File: src/rtl/pipe_pkg.sv
// Shared pipeline-register types: uniform stall/flush control for every
// stage register in the datapath, plus the default datapath width.
package pipe_pkg;

    localparam int unsigned PIPE_DATA_W = 64;

    typedef struct packed {
        logic stall;
        logic flush;
    } pipe_ctrl_t;

endpackage

File: src/rtl/pipe_stage_cell.sv
// One pipeline stage: WIDTH data bits plus a valid bit, with a load enable
// and a clear (flush) that takes priority over loading.
module pipe_stage_cell
    import pipe_pkg::*;
#(
    parameter int unsigned      WIDTH         = PIPE_DATA_W,
    parameter logic [WIDTH-1:0] RESET_VAL     = '0,
    parameter bit               ZERO_ON_FLUSH = 1'b1
) (
    input  logic             clk,
    input  logic             reset,
    input  logic             load_en_i,
    input  logic             clear_i,
    input  logic [WIDTH-1:0] d_i,
    input  logic             d_valid_i,
    output logic [WIDTH-1:0] q_o,
    output logic             q_valid_o
);

    logic [WIDTH-1:0] data_q, data_d;
    logic             valid_q, valid_d;

    always_comb begin
        data_d  = data_q;
        valid_d = valid_q;
        if (clear_i) begin
            valid_d = 1'b0;
            if (ZERO_ON_FLUSH) begin
                data_d = RESET_VAL;
            end
        end else if (load_en_i) begin
            data_d  = d_i;
            valid_d = d_valid_i;
        end
    end

    always_ff @(posedge clk or posedge reset) begin
        if (reset) begin
            data_q  <= RESET_VAL;
            valid_q <= 1'b0;
        end else begin
            data_q  <= data_d;
            valid_q <= valid_d;
        end
    end

    assign q_o       = data_q;
    assign q_valid_o = valid_q;

endmodule

File: src/rtl/pipe_stage_reg.sv
// Parametrised pipeline register chain with stall (hold), flush (bubble
// insertion) and a registered occupancy count of valid stages.
module pipe_stage_reg
    import pipe_pkg::*;
#(
    parameter int unsigned      WIDTH         = PIPE_DATA_W,
    parameter int unsigned      DEPTH         = 1,
    parameter logic [WIDTH-1:0] RESET_VAL     = '0,
    parameter bit               ZERO_ON_FLUSH = 1'b1
) (
    input  logic                       clk,
    input  logic                       reset,
    input  logic                       stall,
    input  logic                       flush,
    input  logic [WIDTH-1:0]           d,
    input  logic                       d_valid,
    output logic [WIDTH-1:0]           q,
    output logic                       q_valid,
    output logic [$clog2(DEPTH+1)-1:0] occupancy
);

    localparam int unsigned OCC_W = $clog2(DEPTH + 1);

    if (DEPTH < 1) begin : g_depth_check
        $error("pipe_stage_reg: DEPTH must be >= 1");
    end

    pipe_ctrl_t       ctrl;
    logic             load_en;
    logic [WIDTH-1:0] data_w [DEPTH];
    logic [DEPTH-1:0] valid_w;
    logic [OCC_W-1:0] occ_q, occ_d;

    assign ctrl    = '{stall: stall, flush: flush};
    assign load_en = !ctrl.flush && !ctrl.stall;

    for (genvar i = 0; i < DEPTH; i++) begin : g_stage
        logic [WIDTH-1:0] cell_d;
        logic             cell_v;

        if (i == 0) begin : g_head
            assign cell_d = d;
            assign cell_v = d_valid;
        end else begin : g_link
            assign cell_d = data_w[i-1];
            assign cell_v = valid_w[i-1];
        end

        pipe_stage_cell #(
            .WIDTH        (WIDTH),
            .RESET_VAL    (RESET_VAL),
            .ZERO_ON_FLUSH(ZERO_ON_FLUSH)
        ) u_cell (
            .clk      (clk),
            .reset    (reset),
            .load_en_i(load_en),
            .clear_i  (ctrl.flush),
            .d_i      (cell_d),
            .d_valid_i(cell_v),
            .q_o      (data_w[i]),
            .q_valid_o(valid_w[i])
        );
    end

    // Entry and exit are counted in modular OCC_W arithmetic; the result is
    // always in range even if the intermediate sum wraps.
    always_comb begin
        occ_d = occ_q;
        if (ctrl.flush) begin
            occ_d = '0;
        end else if (!ctrl.stall) begin
            occ_d = occ_q + OCC_W'(d_valid) - OCC_W'(valid_w[DEPTH-1]);
        end
    end

    always_ff @(posedge clk or posedge reset) begin
        if (reset) begin
            occ_q <= '0;
        end else begin
            occ_q <= occ_d;
        end
    end

    assert property (@(posedge clk) disable iff (reset)
        occ_q == OCC_W'($countones(valid_w)));

    assign q         = data_w[DEPTH-1];
    assign q_valid   = valid_w[DEPTH-1];
    assign occupancy = occ_q;

endmodule

File: config.mk
export PLATFORM = asap7
export DESIGN_NAME = pipe_stage_reg
export DESIGN_NICKNAME = d
export VERILOG_FILES = /design/src/rtl/pipe_pkg.sv /design/src/rtl/pipe_stage_cell.sv /design/src/rtl/pipe_stage_reg.sv
export SDC_FILE = /design/constraint.sdc
export NUM_CORES = 1
export LEC_CHECK = 0
export BUFFER_PORTS_ARGS = -buffer_cell BUFx2_ASAP7_75t_R
export CAP_MARGIN = 15
export CORE_MARGIN = 1.5
export CORE_UTILIZATION = 44
export CORNER = TC
export CTS_BUF_LIST = BUFx4_ASAP7_75t_R
export DETAILED_ROUTE_END_ITERATION = 6
export PLACE_DENSITY = 0.69
export RECOVER_POWER = 100
export SYNTH_ARGS = -nofsm -noshare
export SYNTH_HDL_FRONTEND = slang
export SYNTH_HIERARCHICAL = 1
export SYNTH_MINIMUM_KEEP_SIZE = 0
export SYNTH_SLANG_ARGS = --single-unit
File: constraint.sdc
# times in ps, capacitances in fF
create_clock -name clk -period 300 [get_ports clk]
set_clock_uncertainty 10 [all_clocks]
set_input_delay 75 -clock clk [delete_from_list [all_inputs] [get_ports clk]]
set_output_delay 75 -clock clk [all_outputs]
set_load 5 [all_outputs]
-- Word level (Yosys, flattened, before mapping)
Cells that the tools add are included.
- flip-flop bits (word level): 66
- logic and storage cells: 16
- add/subtract/negate cells: 2
- equal/unequal tests: 1
- mux-type cells: 6
- reduce and logical (&&, ||, !) cells: 4
- operators by type and width (cell ; number):
    2-to-1 mux 64 bit ; 2
    2-to-1 mux 1 bit ; 4
    logical NOT 1 bit ; 2
    inequality test 2 x 1 -> 1 bit, second input constant ; 1
    nonzero test 2 bit ; 1
    adder 1 bit ; 1
    logical AND 1 bit ; 1
    subtractor 1 bit ; 1

-- Longest topological paths before layout
Gate-level depths: netlist of the first run.
- depth in word-level cells: 4
- mapped depth: 5
- mapped depth without buffers: 4

-- By module
Netlist of the first run, hierarchy kept.
- by module, submodules not included (module ; times used ; cells an instance ; area an instance (um^2) ; sequential area each (um^2)):
    pipe_stage_cell ; 1 ; 348 ; 48.945 ; 24.640
    pipe_stage_reg ; 1 ; 9 ; 1.108 ; 0.379

-- Worst setup path before layout of the first run
No wires, ideal clock.
- path type: input to register
- start: input port stall
- end: register g_stage[0].u_cell.data_q[0]
- library setup time: 26.4 ps
- arrival: 174.8 ps
- data required time: 263.6 ps
- slack: 88.8 ps
- stages on the path: 5
- cell sequence: NOR2x1 BUFx12f BUFx6f OR2x2 AOI21x1
- longest elaborated chain between the ends: 3
- RTL lines (item ; RTL line ; text):
    from (decl) ; pipe_stage_reg.sv:13 ; input logic stall,
    logical NOT 1 bit ; n/a ;
    logical AND 1 bit ; pipe_stage_reg.sv:35 ; assign load_en = !ctrl.flush && !ctrl.stall;
    nonzero test 2 bit (no line) ; n/a ;
    to (signal assigned) ; pipe_stage_cell.sv:42 ; data_q <= data_d;
    to (decl) ; pipe_stage_cell.sv:20 ; logic [WIDTH-1:0] data_q, data_d;
No other way between the ends.
A chain may end at the register's enable or synchronous reset.

-- Worst setup path after layout of the first run
- start: register g_stage[0].u_cell.valid_q
- end: output port q_valid
- RTL lines (item ; RTL line ; text):
    from (decl) ; pipe_stage_cell.sv:21 ; logic valid_q, valid_d;
    from (signal assigned) ; pipe_stage_cell.sv:43 ; valid_q <= valid_d;
    to (decl) ; pipe_stage_reg.sv:18 ; output logic q_valid,
No word-level cell between the ends.

==> impl_metrics.csv, run 1 <==
group,metric,value,unit
sta,relSlewSlack,23.2,%
power_and_ir_drop,p_switching,0.170,mW
sta,hold_viol_final,0,
setup_path,crit_family,"flip-flops",
setup_path,crit_chain,"INVx1, BUFx2",
setup_path,arrival,179,ps
power_and_ir_drop,leakage,46.2,nW
synth,synth.avg_cell_area,0.140,um^2
global_routing,grt_overflow,0,
layout,layout_common_cells,"139 x BUFx2, 68 x INVx1, 66 x AOI21x1, 66 x DFFASRHQNx1, 66 x TIEHIx1",
sta,fmax,3.79,GHz
routing,dr.pass1.iters,3,
power_and_ir_drop,p_clk_share,35.3,%
layout,final_common_cell,"BUFx2",
sta,period_minus_slack,264,ps
clock_network,cts_tree,"done",
routing,via_count,3474,
synth,synthCells,357,
floorplan,coreArea,112,um^2
setup_path,cp_slowest_cell,"DFFASRHQNx1",
sta,slew_violations,0,
min_path,min_path_type,"input pin to asynchronous set/reset pin",
setup_path,path_buf_inv,2,
synth,synth_cell_type_count,16,
place,numPortBuffers,134,
power_and_ir_drop,irDropWorstVdd,3140,uV
routing,drc,0,
power_and_ir_drop,p_per_area,7180,nW/um^2
floorplan,pin_count,135,
power_and_ir_drop,seqPwrFrac,38.9,%
run_status,status,"finished clean",
clock_network,numCtsBuffers,9,
layout,seqCellArea,25.0,um^2
place,place.gp.congestion,0.522,
place,dp_cells,618,
setup_path,critPathMaxStageDelay,64,ps
global_routing,grt_max_degree,67,
power_and_ir_drop,internal_power,0.293,mW
layout,syn2layout_area_growth,28.9,%
power_and_ir_drop,sw_frac_of_total,36.7,%
place,hpwl,804,um
setup_path,cp-end-kind,"primary output",
clock_network,clock_latency,59,ps
synth,synth.cell_area,50.1,um^2
clock_network,clock_sink_count,66,
power_and_ir_drop,power_frac_comb,25.8,%
clock_network,htreeDepth,3,
layout,fillCellCount,658,
global_routing,grt_pass1_wl,1640,um
floorplan,dieArea,187,um^2
layout,drive_above_1_share,39.9,%
layout,final_cells,635,
global_routing,grt_pass1_vias,3479,
setup_path,start_kind,"flop",
sta,setup_viol,0,
floorplan,initial_core_util,44.7,%
routing,drtIter0Drc,87,
setup_path,crit_path_max_fanout,2,
clock_network,path_clk_slew,22,ps
synth,yosys_warnings,33,
synth,yosysSeqAreaShare,50.0,%
routing,ant_nets,0,
floorplan,rows,39,
layout,multi_input_area,19.5,um^2
layout,n_antenna_cell,0,
synth,ys_seq_elements,66,
setup_path,critical_path_class,"flop to primary output",
sta,fin_crit_sh,88.0,%
clock_network,post-cts-setup-buffers,0,
sta,grt_setup_unrepaired,"no",
flow_run,drv_cap,0,
routing,wl,1050,um
setup_path,required,215,ps
sta,worst_pin_slew,246,ps
floorplan,die_w,13.7,um
clock_network,clk_path_buf_depth,2,
routing,wl_per_cell,1.65,um
routing,viasPerCell,5.47,
global_routing,grt.total_usage,6.93,%
clock_network,root_buffer,"BUFx4",
sta,setup_tns,0,ps
floorplan,die_h,13.7,um
layout,final_nets,621,
[power by group through the flow]
stage          Sequential, mW  Combinational [mW]  Clock (mW)
3_5_place_dp            0.185               0.121           0
4_1_cts                 0.180               0.121       0.166
2_1_floorplan           0.184              0.0873           0
5_1_grt                 0.181               0.126       0.174
3_3_place_gp            0.185               0.120           0
6_report                0.180               0.120       0.164
[cell usage after synthesis (all sizes together)]
| library cell | number | area (um^2) |
|---|---|---|
| NAND2 | 65 | 5.69 |
| BUF | 21 | 2.42 |
| OAI21 | 1 | 0.117 |
| INV | 68 | 2.99 |
| XNOR2 | 1 | 0.175 |
| AOI21 | 66 | 7.70 |
| NOR2 | 1 | 0.0875 |
| OR3 | 1 | 0.0875 |
| TIEHI | 2 | 0.0875 |
| DFFASRHQN | 66 | 25.0 |
| OR2 | 65 | 5.69 |
[per-layer routing]
metal	wire [um]	share of wire [%]	global-route usage, %
M2	383	36	14.6
M3	456	43	12.4
M4	99	9.4	2.93
M5	110	10	4.63
M6	0	0	0
M7	0	0	0
[worst paths after layout]
check | slack (ps) | endpoint | cells after the start | startpoint
worst max-delay path | 36 | q_valid | 2 | g_stage[0].u_cell/q_valid_o
worst min-delay path | 17 | occupancy | 3 | reset
worst max register to register | 116 | occupancy | 4 | g_stage[0].u_cell/q_valid_o
worst min register to register | 63 | g_stage[0].u_cell/q_o[27] | 2 | g_stage[0].u_cell/q_o[27]
max in group asynchronous | 154 | g_stage[0].u_cell/q_o[24] | 4 | reset
min in group clk | 24 | g_stage[0].u_cell/q_o[61] | 3 | d[61]
[area by class of cell]
class,instances,share of cell area [%]
Sequential cell,66,38.8
Tie cell,66,4.47
Timing Repair Buffer,141,16.1
Multi-Input combinational cell,200,30.3
Tap cell,78,3.52
Clock buffer,12,1.90
Clock inverter,4,0.384
Inverter,68,4.61
[what timing repair did]
| action | 4_1_cts | 5_1_grt |
|---|---|---|
| gates resized for setup | 0 | 0 |
| hold buffers | 1 | 0 |
| endpoints found under the hold margin | 1 | 0 |
[flip-flops by register name, indices dropped and copies added (netlist names)]
name                      count
g_stage.u_cell/q_o           64
occupancy                     1
g_stage.u_cell/q_valid_o      1
[kinds of logic (layout without fill, tap and decap cells)]
logic type      after synthesis  in the layout  synth area share, %
other cells                   2             66                0.175
flops                        66             66                 50.0
simple gates                132            132                 23.1
buf+inv                      89            225                 10.8
compound gates               67             67                 15.6
xor+xnor                      1              1                0.350
[stage by stage]
step	hold slack [ps]	setup WS, ps	utilization (%)	total power, mW	instance area (um^2)
2_1_floorplan	47.4	48.6	-	0.271	52.9
3_3_place_gp	60.1	51.7	56.5	0.304	63.3
3_5_place_dp	62.9	48.8	56.5	0.306	63.3
4_1_cts	15.3	35.7	57.9	0.468	64.9
5_1_grt	13.1	28.7	57.6	0.481	64.5
6_report	16.5	36.0	57.6	0.463	64.5
[worst reg2reg max path, stage by stage (launching register included)]
cell         delay (ps)
DFFASRHQNx1          62
INVx1                19
XNOR2x1              27
OR3x1                33
AOI21x1              13
Power figures use the tool's default switching activity.
==> inputs of run 2 (changes only) <==
--- a/config.mk
+++ b/config.mk
@@ -8,11 +8,11 @@
 export BUFFER_PORTS_ARGS = -buffer_cell BUFx2_ASAP7_75t_R
 export CAP_MARGIN = 15
 export CORE_MARGIN = 1.5
-export CORE_UTILIZATION = 44
+export CORE_UTILIZATION = 39
 export CORNER = TC
 export CTS_BUF_LIST = BUFx4_ASAP7_75t_R
 export DETAILED_ROUTE_END_ITERATION = 6
-export PLACE_DENSITY = 0.69
+export PLACE_DENSITY = 0.62
 export RECOVER_POWER = 100
 export SYNTH_ARGS = -nofsm -noshare
 export SYNTH_HDL_FRONTEND = slang
==> run 2 against run 1 <==
Compared with the run above: global-route usage decreased by 0.51 points; fmax down 0.92%; cell area unchanged; sequential power about the same.
==> impl_metrics.csv, run 2 (synthesis results as in run 1) <==
group,metric,value,unit
routing,drt-m2-wl,400,um
floorplan,initial_core_util,40.1,%
sta,setup_tns,0,ps
setup_path,crit_path_start,"stall",
layout,final_common_cell,"BUFx2",
floorplan,pin_count,135,
setup_path,start_kind,"input pin",
global_routing,grt.total_usage,6.42,%
routing,topRoutingLayerUsed,"M5",
floorplan,rows,41,
setup_path,endpoint,"g_stage[0].u_cell/q_o[31]",
place,place_ws,42.3,ps
place,numPortBuffers,134,
routing,wl_per_cell,1.66,um
power_and_ir_drop,leakage,46.0,nW
floorplan,coreArea,125,um^2
sta,grt_setup_unrepaired,"no",
layout,multi_input_area,19.5,um^2
power_and_ir_drop,p_switching,0.173,mW
clock_network,post-cts-setup-buffers,0,
power_and_ir_drop,power.total,0.461,mW
routing,drtIter0Drc,92,
sta,relSlewSlack,18.2,%
layout,layout_common_cells,"137 x BUFx2, 68 x INVx1, 66 x AOI21x1, 66 x DFFASRHQNx1, 66 x TIEHIx1",
routing,via_count,3484,
setup_path,r2r_start,"g_stage[0].u_cell/q_valid_o",
global_routing,grt_pass1_vias,3394,
global_routing,grt_pass1_wl,1700,um
routing,wl,1060,um
flow_run,drv_cap,0,
setup_path,crit_path_max_fanout,60,
setup_path,required,342,ps
power_and_ir_drop,p_clk_share,35.0,%
clock_network,numCtsBuffers,9,
layout,final_area,64.5,um^2
sta,worst_slack,33.6,ps
clock_network,cts_tree,"done",
routing,viasPerCell,5.46,
layout,final_nets,620,
layout,drive_above_1_share,39.7,%
place,hpwl,780,um
routing,ant_nets,0,
sta,hold_slack,14.4,ps
clock_network,cts-resized-gates,0,
layout,largest_reg_flops,64,
routing,dr.pass1.iters,2,
layout,seqCellArea,25.0,um^2
power_and_ir_drop,seqPwrFrac,39.1,%
layout,fillCellCount,717,
setup_path,r2r_cells,4,
sta,fin_crit_sh,88.8,%
run_status,status,"finished clean",
setup_path,rrSetupSlack,120,ps
sta,worst_pin_slew,262,ps
clock_network,clock_sink_count,66,
sta,hold_viol_final,0,
setup_path,reg2reg_to,"occupancy",
sta,setup_viol,0,
sta,fmax,3.75,GHz
power_and_ir_drop,internal_power,0.287,mW
routing,dr_wl_m3,444,um
min_path,min_path_type,"input pin to asynchronous set/reset pin",
clock_network,clk_path_buf_depth,2,
clock_network,htreeDepth,3,
layout,syn2layout_area_growth,28.9,%
clock_network,hold_buffers,1,
floorplan,die_w,14.3,um
floorplan,die_h,14.3,um
power_and_ir_drop,power_frac_comb,25.9,%
routing,m4_length,111,um
layout,n_antenna_cell,0,
clock_network,path_clk_slew,22,ps
routing,drc,0,
clock_network,clock_latency,62,ps
floorplan,dieArea,205,um^2
setup_path,cp-end-kind,"flop",
power_and_ir_drop,p_per_area,7140,nW/um^2
global_routing,grt_overflow,0,
setup_path,critical_path_class,"input pin to flop",
setup_path,arrival,308,ps
sta,period_minus_slack,266,ps
place,place.gp.congestion,0.519,
power_and_ir_drop,irDropWorstVdd,4110,uV
clock_network,root_buffer,"BUFx4",
place,place_area,63.4,um^2
sta,slew_violations,0,
global_routing,grt_max_degree,71,
power_and_ir_drop,sw_frac_of_total,37.6,%
-- run 2: cell types whose count changed in the layout (fill, tap and decap cells not counted), sizes merged --
cell | before | now
BUF | 153 | 151
INV | 72 | 73
-- run 2: power by group through the flow --
| stage | Sequential (mW) | Combinational [mW] | Clock [mW] |
|---|---|---|---|
| global route | 0.181 | 0.126 | 0.174 |
| detailed placement | 0.185 | 0.120 | 0 |
| floorplan | 0.184 | 0.0873 | 0 |
| finish | 0.180 | 0.119 | 0.161 |
| global placement | 0.185 | 0.120 | 0 |
| CTS | 0.180 | 0.121 | 0.165 |
-- run 2: worst min-delay path by stage --
stage	end	slack (ps)	depth (start not counted)
finish	occupancy	14	3
global route	occupancy	10	3
CTS	occupancy	13	3
detailed placement	occupancy	61	3
global placement	occupancy	60	3
floorplan	occupancy	47	1
-- run 2: worst max-delay path, stage by stage --
cell	delay, ps
BUFx2	20
NOR2x1	14
BUFx2	111
OR2x2	54
AOI21x1	10
-- run 2: layout make-up --
class / count / share of cell area [%]
flip-flops and latches: 66 / 38.8
multi-input cells: 200 / 30.3
repair buffers: 140 / 16.0
inverters: 68 / 4.61
tie cells: 66 / 4.47
well taps: 82 / 3.71
clock buffers: 11 / 1.74
clock inverters: 5 / 0.452
-- run 2: per-layer routing --
| metal | vias to the layer above | GRT usage [%] |
|---|---|---|
| M7 | - | 0 |
| M6 | 0 | 0 |
| M5 | 0 | 4.46 |
| M4 | 92 | 3.48 |
| M3 | 203 | 11.0 |
| M2 | 1818 | 13.2 |
| M1 | 1371 | - |
-- run 2: metrics by stage --
| step | utilization, % | std cells |
|---|---|---|
| 6_report | 51.7 | 638 |
| 5_1_grt | 51.7 | 638 |
| 4_1_cts | 51.9 | 638 |
| 3_5_place_dp | 50.7 | 621 |
| 3_3_place_gp | 50.7 | 621 |
| 2_1_floorplan | - | 421 |
